<file path="src/rtl/alu_issue_stage_if.sv">
// alu_issue_stage_if: upstream decode bundle and ALU-side operand bundle for the issue stage
interface alu_issue_stage_if #(
    parameter int WIDTH = 32,
    parameter int RD_W  = 5
);
    logic             in_valid;
    logic             in_ready;
    logic [1:0]       in_aluop;
    logic [5:0]       in_funct;
    logic [WIDTH-1:0] in_rs;
    logic [WIDTH-1:0] in_rt;
    logic [WIDTH-1:0] in_imm;
    logic             in_alusrc;
    logic [RD_W-1:0]  in_rd;
    logic             out_valid;
    logic             out_ready;
    logic [WIDTH-1:0] out_a;
    logic [WIDTH-1:0] out_b;
    logic [3:0]       out_op;
    logic [RD_W-1:0]  out_rd;
    logic             out_illegal;
    modport master (
        output in_valid, in_aluop, in_funct, in_rs, in_rt, in_imm, in_alusrc, in_rd, out_ready,
        input  in_ready, out_valid, out_a, out_b, out_op, out_rd, out_illegal
    );
    modport slave (
        input  in_valid, in_aluop, in_funct, in_rs, in_rt, in_imm, in_alusrc, in_rd, out_ready,
        output in_ready, out_valid, out_a, out_b, out_op, out_rd, out_illegal
    );
endinterface

</file>
<file path="src/rtl/alu_issue_stage.sv">
// alu_issue_stage: decodes ALUOp/funct, muxes operand B and presents entries to the ALU via a 2-entry skid buffer
module alu_issue_stage #(
    parameter int WIDTH = 32,
    parameter int RD_W  = 5
) (
    input logic               clk,
    input logic               rst_n,
    input logic               flush,
    alu_issue_stage_if.slave  bus
);
    typedef struct packed {
        logic [WIDTH-1:0] a;
        logic [WIDTH-1:0] b;
        logic [3:0]       op;
        logic [RD_W-1:0]  rd;
        logic             ill;
    } entry_t;
    typedef enum logic [1:0] {EMPTY, ONE, FULL} state_t;
    state_t state, state_nx;
    entry_t dec, main_q, skid_q, main_d;
    logic   rdy_q, accept, consume, ld_main, ld_skid;
    assign accept  = bus.in_valid & rdy_q & ~flush;
    assign consume = bus.out_valid & bus.out_ready;
    always_comb begin
        dec.a   = bus.in_rs;
        dec.b   = bus.in_alusrc ? bus.in_imm : bus.in_rt;
        dec.rd  = bus.in_rd;
        dec.op  = 4'b0010;
        dec.ill = 1'b0;
        case (bus.in_aluop)
            2'b00: dec.op = 4'b0010;
            2'b01: dec.op = 4'b0110;
            2'b10: begin
                case (bus.in_funct)
                    6'b100000: dec.op = 4'b0010;
                    6'b100010: dec.op = 4'b0110;
                    6'b100100: dec.op = 4'b0000;
                    6'b100101: dec.op = 4'b0001;
                    6'b101010: dec.op = 4'b0111;
                    6'b100111: dec.op = 4'b1100;
                    default:   dec.ill = 1'b1;
                endcase
            end
            default: dec.ill = 1'b1;
        endcase
    end
    // main is refilled from skid when draining FULL, otherwise from the incoming decode
    always_comb begin
        state_nx = state;
        ld_main  = 1'b0;
        ld_skid  = 1'b0;
        case (state)
            EMPTY: begin
                state_nx = accept ? ONE : EMPTY;
                ld_main  = accept;
            end
            ONE: begin
                state_nx = (accept & ~consume) ? FULL : ((~accept & consume) ? EMPTY : ONE);
                ld_main  = accept & consume;
                ld_skid  = accept & ~consume;
            end
            FULL: begin
                state_nx = consume ? ONE : FULL;
                ld_main  = consume;
            end
            default: state_nx = EMPTY;
        endcase
        if (flush)
            state_nx = EMPTY;
        main_d = (state == FULL) ? skid_q : dec;
    end
    always_ff @(posedge clk) begin
        if (!rst_n) begin
            state  <= EMPTY;
            rdy_q  <= 1'b0;
            main_q <= '0;
            skid_q <= '0;
        end else begin
            state <= state_nx;
            rdy_q <= (state_nx != FULL);
            if (ld_main)
                main_q <= main_d;
            if (ld_skid)
                skid_q <= dec;
        end
    end
    assign bus.in_ready    = rdy_q;
    assign bus.out_valid   = (state != EMPTY);
    assign bus.out_a       = main_q.a;
    assign bus.out_b       = main_q.b;
    assign bus.out_op      = main_q.op;
    assign bus.out_rd      = main_q.rd;
    assign bus.out_illegal = main_q.ill;
endmodule

</file>
<file path="src/flat_wrapper.sv">
// flat-port wrapper written by rule: the top's interface ports become plain ports
module alu_issue_stage_flat 
#(
    parameter int WIDTH = 32,
    parameter int RD_W  = 5
)
  (clk, rst_n, flush, bus_in_valid, bus_in_aluop, bus_in_funct, bus_in_rs, bus_in_rt, bus_in_imm, bus_in_alusrc, bus_in_rd, bus_out_ready, bus_in_ready, bus_out_valid, bus_out_a, bus_out_b, bus_out_op, bus_out_rd, bus_out_illegal);
  alu_issue_stage_if #(.WIDTH(WIDTH), .RD_W(RD_W)) bus_i ();
  input logic clk;
  input logic rst_n;
  input logic flush;
  input wire logic [$bits(bus_i.in_valid)-1:0] bus_in_valid;
  input wire logic [$bits(bus_i.in_aluop)-1:0] bus_in_aluop;
  input wire logic [$bits(bus_i.in_funct)-1:0] bus_in_funct;
  input wire logic [$bits(bus_i.in_rs)-1:0] bus_in_rs;
  input wire logic [$bits(bus_i.in_rt)-1:0] bus_in_rt;
  input wire logic [$bits(bus_i.in_imm)-1:0] bus_in_imm;
  input wire logic [$bits(bus_i.in_alusrc)-1:0] bus_in_alusrc;
  input wire logic [$bits(bus_i.in_rd)-1:0] bus_in_rd;
  input wire logic [$bits(bus_i.out_ready)-1:0] bus_out_ready;
  output wire logic [$bits(bus_i.in_ready)-1:0] bus_in_ready;
  output wire logic [$bits(bus_i.out_valid)-1:0] bus_out_valid;
  output wire logic [$bits(bus_i.out_a)-1:0] bus_out_a;
  output wire logic [$bits(bus_i.out_b)-1:0] bus_out_b;
  output wire logic [$bits(bus_i.out_op)-1:0] bus_out_op;
  output wire logic [$bits(bus_i.out_rd)-1:0] bus_out_rd;
  output wire logic [$bits(bus_i.out_illegal)-1:0] bus_out_illegal;
  assign bus_i.in_valid = bus_in_valid;
  assign bus_i.in_aluop = bus_in_aluop;
  assign bus_i.in_funct = bus_in_funct;
  assign bus_i.in_rs = bus_in_rs;
  assign bus_i.in_rt = bus_in_rt;
  assign bus_i.in_imm = bus_in_imm;
  assign bus_i.in_alusrc = bus_in_alusrc;
  assign bus_i.in_rd = bus_in_rd;
  assign bus_i.out_ready = bus_out_ready;
  assign bus_in_ready = bus_i.in_ready;
  assign bus_out_valid = bus_i.out_valid;
  assign bus_out_a = bus_i.out_a;
  assign bus_out_b = bus_i.out_b;
  assign bus_out_op = bus_i.out_op;
  assign bus_out_rd = bus_i.out_rd;
  assign bus_out_illegal = bus_i.out_illegal;
  alu_issue_stage #(.WIDTH(WIDTH), .RD_W(RD_W)) u_core (.clk(clk), .rst_n(rst_n), .flush(flush), .bus(bus_i));
endmodule
</file>
<file path="config.mk">
export PLATFORM = asap7
export DESIGN_NAME = alu_issue_stage_flat
export DESIGN_NICKNAME = d
export VERILOG_FILES = /design/src/rtl/alu_issue_stage_if.sv /design/src/rtl/alu_issue_stage.sv /design/src/flat_wrapper.sv
export SDC_FILE = /design/constraint.sdc
export NUM_CORES = 1
export LEC_CHECK = 0
export BUFFER_PORTS_ARGS = -buffer_cell BUFx2_ASAP7_75t_R
export CORE_ASPECT_RATIO = 0.5
export CORE_MARGIN = 1
export CORE_UTILIZATION = 51
export CORNER = BC
export CTS_BUF_LIST = BUFx8_ASAP7_75t_R
export DETAILED_ROUTE_END_ITERATION = 16
export GPL_TIMING_DRIVEN = 1
export PLACE_DENSITY = 0.86
export SLEW_MARGIN = 5
export SYNTH_ARGS = -nofsm -noshare
export SYNTH_HDL_FRONTEND = slang
export SYNTH_SLANG_ARGS = --single-unit
</file>
<file path="constraint.sdc">
# times in ps, capacitances in fF
create_clock -name clk -period 210 [get_ports clk]
set_clock_uncertainty 5 [all_clocks]
set_input_delay 21 -clock clk [delete_from_list [all_inputs] [get_ports clk]]
set_output_delay 21 -clock clk [all_outputs]
set_load 0.5 [all_outputs]
</file>
==> flow_metrics.py, run 1 <==
metrics = {
    "clock_tree": {
        "clock-sinks": 151,
        "cts.htree.levels": 4,
        "root_buffer": "BUFx8",
        "clk_latency_ps": 47,
        "path_clk_slew_ps": 12,
        "ctsResizeCount": 0,
        "cts_tree": "built",
        "cts_made_buffers": 17,
        "cts_buffer_depth": 2,
    },
    "setup_path": {
        "endpoint": "u_core.bus.out_b[17]",
        "crit_path_max_fanout": 37,
        "crit_start": "u_core.state[0]",
        "worstSetupStartpointType": "flip-flop",
        "cp.arrival_ps": 235,
        "r2r_end": "u_core.bus.out_b[17]",
        "cp_cell_sequence": "OR2x2, AND5x1, AOI21x1, BUFx6f, AND2x2, OA21x2",
        "worstPathRequired_ps": 248,
        "rr_startpoint": "u_core.state[0]",
        "path_class": "reg2reg",
        "rrSetupSlack_ps": 12,
        "slowest_delay_ps": 39,
        "ff2ff_path_depth": 6,
        "crit_slowest_cell": "DFFHQNx1",
        "cp-end-kind": "flip-flop",
    },
    "synth": {
        "synth_top_area_cell": "DFFHQNx1",
        "synth_compound_area_frac": 0.274,
        "synth_cells": 850,
        "yosysWarningCount": 1,
        "synth.distinct_cells": 27,
        "synth.area.top_cells": "DFFHQNx1 41%, OA211x2 16%, NAND2x1 12%, AND2x2 8.6%, OA21x2 7.3%",
        "synth.top_cell.area_share": 0.412,
        "synth_comb_area_leader": "compound AO/OA/AOI/OAI gates",
        "synth_area_um2": 107,
        "synth-simple-area-share": 0.222,
        "seq_area_frac_synth": 0.412,
        "synth_xor_area_frac": 0.00150,
        "syn_area_per_cell_um2": 0.126,
        "synth_nets": 965,
        "synth_seq_cells": 151,
        "synth_fa_ha_area_frac": 0,
    },
    "layout": {
        "final_cell_mix": "247 x BUFx2, 151 x DFFHQNx1, 146 x OA211x2, 144 x NAND2x1, 104 x AND2x2",
        "antenna_cells": 0,
        "finalNonFillerCells": 1155,
        "nNetsFinal": 1185,
        "syn2layout_area_growth_pct": 20.1,
        "utilization": 0.630,
        "final_common_cell": "BUFx2",
        "drive_gt1_frac": 0.581,
    },
    "sta": {
        "hold_viol_final": 0,
        "finalCritPeriodShare": 0.941,
        "slew_viol_final": 0,
        "max_freq_mhz": 5060,
        "tns_ps": 0,
        "timing.slew.headroom": 0.724,
        "hold_ws_ps": 2.02,
        "layout_min_cycle_time_ps": 198,
        "rsz0062_at_grt": "no",
        "worstMarginPinSlew_ps": 88.4,
        "setup_viol": 0,
    },
    "flow_run": {
        "maxCapViolCount": 0,
    },
    "detailed_routing": {
        "routedWlPerCell_um": 1.87,
        "ant_nets": 0,
        "drt_iter0_drc": 212,
        "drt_pass1_iterations": 4,
        "dr_total_vias": 8132,
        "drc_errors": 0,
        "drt-vias-per-instance": 7.04,
        "wl_mm": 2.17,
    },
    "worst_hold_path": {
        "whs_path_depth": 3,
        "hold_path.class": "in2reg",
    },
    "die": {
        "coreArea_um2": 204,
        "start_util": 0.524,
        "dieHeight_um": 12.2,
        "ios": 191,
        "dieArea_um2": 275,
        "num_rows": 37,
        "die_x_um": 22.5,
    },
    "grt": {
        "overflow": 0,
        "grt_pass1_wl_mm": 3.53,
        "grt_start_max_net_pins": 53,
        "grt_use_total": 0.0967,
        "grt_pass1_vias": 7758,
    },
    "placed_design": {
        "dp.cells": 1068,
        "io_buffers": 190,
        "hpwl_mm": 1.52,
        "routabilityCongestion": 0.539,
    },
    "power_and_ir_drop": {
        "peakVddDrop_uv": 7420,
        "power_density_nw_per_um2": 17400,
        "leakagePower_nw": 92.1,
    },
    "run_status": {
        "status": "finished, final reports clean",
    },
}
-- cells by family (layout without fill, tap and decap cells) --
kind of cell    Yosys count  count (layout)
compound gates          267             267
xor+xnor                  1               1
buf+inv                 161             392
flops                   151             151
simple gates            270             270
-- per-layer routing --
metal,track usage,up-vias,routed length (µm)
M5,0.0426,0,135
M2,0.203,4195,796
M3,0.196,496,1050
M7,0,-,0
M6,0,0,0
M4,0.0316,154,184
M1,-,3287,-
-- worst min path at each step --
stage                               from  slack, ps                   end
global route                bus_in_rd[0]       0.02      u_core.skid_q[1]
detailed placement  u_core.bus.out_a[30]         36  u_core.bus.out_a[30]
global placement    u_core.bus.out_a[30]         36  u_core.bus.out_a[30]
CTS                         bus_in_rd[2]       0.04      u_core.skid_q[3]
floorplan                  bus_out_ready         22       u_core.state[1]
finish                      bus_in_rs[5]          2     u_core.skid_q[47]
-- power by group --
part,total [mW],internal [mW],switching (mW)
Combinational,0.266,0.155,0.111
Clock,0.841,0.460,0.381
Sequential,1.12,1.12,0.00688
Total,2.23,1.73,0.499
-- registers in the layout, summed over array words and instances (netlist names) --
register	count
u_core.bus.out_illegal	1
u_core.bus.out_op	4
u_core.state	2
u_core.bus.in_ready	1
u_core.bus.out_b	32
u_core.skid_q	74
u_core.bus.out_a	32
u_core.bus.out_rd	5
-- layout make-up --
cell class	instances	area (µm²)
clock buffer	21	3.67
clock inverter	9	0.452
fill	975	75.5
inverter	91	3.98
multi-input combinational	538	53.3
sequential	151	44.0
tap	74	2.16
timing repair buffer	271	20.8
-- per-stage QoR --
step	instance area, µm²	setup WS, ps	power, mW
6_report	128	12.4	2.23
5_1_grt	128	8.14	2.28
4_1_cts	128	16.0	2.23
3_5_place_dp	120	9.31	1.40
3_3_place_gp	120	11.8	1.40
2_1_floorplan	107	2.97	1.31
-- Yosys cell counts (all sizes together) --
master,instances
AO32,1
OR3,6
OAI22,1
AOI211,1
AOI21,1
OA211,146
XNOR2,1
INV,91
BUF,70
OR4,1
AO221,1
DFFHQN,151
AO211,1
AO22,3
AND5,3
AND4,3
AO21,36
NAND2,144
OR2,1
OA21,76
NOR2,4
AND3,3
AND2,105
-- critical path: cells and delay by family (launching register included) --
family          cells  cell delay, ps
compound gates      2              34
buf+inv             1              25
flops               1              39
simple gates        3              79
-- repair_timing --
action | in CTS | in global routing
hold buffers | 50 | 7
setup buffers | 0 | 0
hold endpoints to repair | 40 | 7
No activity file was read; power rests on OpenSTA's default activity.
==> inputs of run 2 (changes only) <==
--- a/config.mk
+++ b/config.mk
@@ -7,13 +7,13 @@
 export LEC_CHECK = 0
 export BUFFER_PORTS_ARGS = -buffer_cell BUFx2_ASAP7_75t_R
 export CORE_ASPECT_RATIO = 0.5
-export CORE_MARGIN = 1
-export CORE_UTILIZATION = 51
+export CORE_MARGIN = 3
+export CORE_UTILIZATION = 57
 export CORNER = BC
 export CTS_BUF_LIST = BUFx8_ASAP7_75t_R
 export DETAILED_ROUTE_END_ITERATION = 16
 export GPL_TIMING_DRIVEN = 1
-export PLACE_DENSITY = 0.86
+export PLACE_DENSITY = 0.9
 export SLEW_MARGIN = 5
 export SYNTH_ARGS = -nofsm -noshare
 export SYNTH_HDL_FRONTEND = slang
==> constraint.sdc (replaced) <==
# times in ps, capacitances in fF
create_clock -name clk -period 200 [get_ports clk]
set_clock_uncertainty 5 [all_clocks]
set_input_delay 20 -clock clk [delete_from_list [all_inputs] [get_ports clk]]
set_output_delay 20 -clock clk [all_outputs]
set_load 0.5 [all_outputs]
==> run 2 against run 1 <==
Against the previous run:
- the flow now finishes with violations (negative setup slack)
- non-clock buffer count is 32 higher
- design area is 3.3% higher
- critical endpoint is now u_core.bus.out_b[15]
- fmax is 7.3% lower
- critical path type unchanged
- combinational power is 12% higher
- total power is 7.2% higher
- die area is 45% higher
- first-iteration DRC count is 7.1% higher
- utilization is 12 points higher
- clock-buffer cell count is 2 lower
- hold slack worse by 0.42 ps
==> flow_metrics.py, run 2 (synthesized netlist as in run 1, its figures left out) <==
metrics = {
    "power_and_ir_drop": {
        "combPwrFrac": 0.125,
        "power.share.sequential": 0.492,
        "switching_share": 0.245,
        "switchingPower_mw": 0.584,
        "p_int_mw": 1.80,
        "p_clk_frac": 0.383,
        "power_mw": 2.39,
        "peakVddDrop_uv": 6910,
        "leakagePower_nw": 96.9,
        "power_density_nw_per_um2": 18000,
    },
    "clock_tree": {
        "cts_made_buffers": 17,
        "clock-sinks": 151,
        "path_clk_slew_ps": 14,
        "cts_buffer_depth": 2,
        "cts_tree": "built",
        "clk_latency_ps": 49,
        "cts.htree.levels": 4,
        "root_buffer": "BUFx8",
    },
    "detailed_routing": {
        "wl_mm": 2.70,
        "drc_errors": 0,
        "drt-vias-per-instance": 7.17,
        "drt_iter0_drc": 227,
        "dr_total_vias": 8480,
        "routedWlPerCell_um": 2.28,
        "ant_nets": 0,
        "drt_pass1_iterations": 4,
    },
    "die": {
        "die_x_um": 25.4,
        "dieArea_um2": 398,
        "dieHeight_um": 15.7,
        "start_util": 0.603,
        "ios": 191,
        "num_rows": 34,
        "coreArea_um2": 177,
    },
    "sta": {
        "worstMarginPinSlew_ps": 95.2,
        "setup_viol": 19,
        "hold_viol_final": 0,
        "rsz0062_at_grt": "yes",
        "finalCritPeriodShare": 1.07,
        "max_freq_mhz": 4690,
        "hold_ws_ps": 1.61,
        "slew_viol_final": 0,
        "timing.slew.headroom": 0.703,
        "setup_slack_ps": -13.1,
        "layout_min_cycle_time_ps": 213,
    },
    "setup_path": {
        "cp-end-kind": "flip-flop",
        "worstSetupStartpointType": "flip-flop",
        "crit_path_max_fanout": 51,
        "path_class": "reg2reg",
        "cp.arrival_ps": 247,
        "worstPathRequired_ps": 234,
    },
    "placed_design": {
        "place_area_um2": 121,
        "io_buffers": 190,
        "hpwl_mm": 1.96,
        "dp.cells": 1068,
        "routabilityCongestion": 0.556,
    },
    "layout": {
        "antenna_cells": 0,
        "fillers": 810,
        "finalInstanceArea_um2": 133,
        "nNetsFinal": 1217,
        "finalNonFillerCells": 1183,
        "final_cell_mix": "271 x BUFx2, 150 x DFFHQNx1, 146 x OA211x2, 140 x NAND2x1, 104 x AND2x2",
        "syn2layout_area_growth_pct": 24.0,
        "drive_gt1_frac": 0.601,
        "top_register": "u_core.skid_q",
        "utilization": 0.747,
        "largest_reg_flops": 74,
        "final_common_cell": "BUFx2",
    },
    "flow_run": {
        "maxCapViolCount": 0,
    },
    "grt": {
        "grt_pass1_wl_mm": 4.06,
        "grt_start_max_net_pins": 92,
        "grt_use_total": 0.0781,
        "overflow": 0,
        "grt_pass1_vias": 7963,
    },
    "run_status": {
        "violations": "negative setup slack",
        "status": "complete, but fails checks",
    },
    "worst_hold_path": {
        "hold_path.class": "in2reg",
    },
}
[run 2: cell type report]
type                            count  area, µm²  share of cell area
Inverter                           91       3.98              0.0300
Multi-Input combinational cell    538       53.7               0.405
Clock inverter                     13       1.01             0.00759
Clock buffer                       19       3.32              0.0251
Sequential cell                   151       44.0               0.332
Timing Repair Buffer              303       24.5               0.185
Tap cell                           68       1.98              0.0150
[run 2: power by group through the flow]
stage	logic, mW	clock network, mW	registers, mW
3_5_place_dp	0.263	0	1.21
2_1_floorplan	0.166	0	1.21
4_1_cts	0.296	0.919	1.18
3_3_place_gp	0.260	0	1.21
5_1_grt	0.312	0.955	1.18
6_report	0.298	0.915	1.18
[run 2: worst paths after layout]
check	end	slack, ps	cells past startpoint	from
worst max-delay path	u_core.bus.out_b[15]	-13	8	u_core.state[1]
worst min-delay path	u_core.skid_q[21]	2	3	bus_in_rt[11]
worst max register to register	u_core.bus.out_b[15]	-13	8	u_core.state[1]
worst min register to register	u_core.bus.out_a[30]	37	1	u_core.bus.out_a[30]
[run 2: worst max-delay path, stage by stage, from the launching register on]
cell	delay [ps]
DFFHQNx1	40
INVx1	10
BUFx3	15
AND2x4	17
BUFx6f	15
BUFx24	20
NAND2x1	19
OA211x2	22
OA21x2	15
[run 2: repair_timing]
action / 4_1_cts / 5_1_grt
setup endpoints to repair: 0 / 35
hold buffers: 74 / 7
hold endpoints to repair: 46 / 7
setup buffers: 0 / 1
gates resized for setup: 0 / 7
[run 2: per-stage QoR]
| stage | setup WS, ps | setup TNS (ps) |
|---|---|---|
| detailed placement | 2.59 | 0 |
| floorplan | 0.380 | 0 |
| global placement | 5.05 | 0 |
| global route | -2.47 | -17.9 |
| CTS | 7.20 | 0 |
| finish | -13.1 | -124 |
[run 2: per-layer routing]
| layer | GRT usage | vias to the layer above | routed length, µm |
|---|---|---|---|
| M7 | 0 | - | 0 |
| M6 | 0 | 0 | 0 |
| M5 | 0.0507 | 2 | 279 |
| M4 | 0.0352 | 168 | 316 |
| M3 | 0.153 | 555 | 1250 |
| M2 | 0.144 | 4402 | 844 |
| M1 | - | 3353 | - |
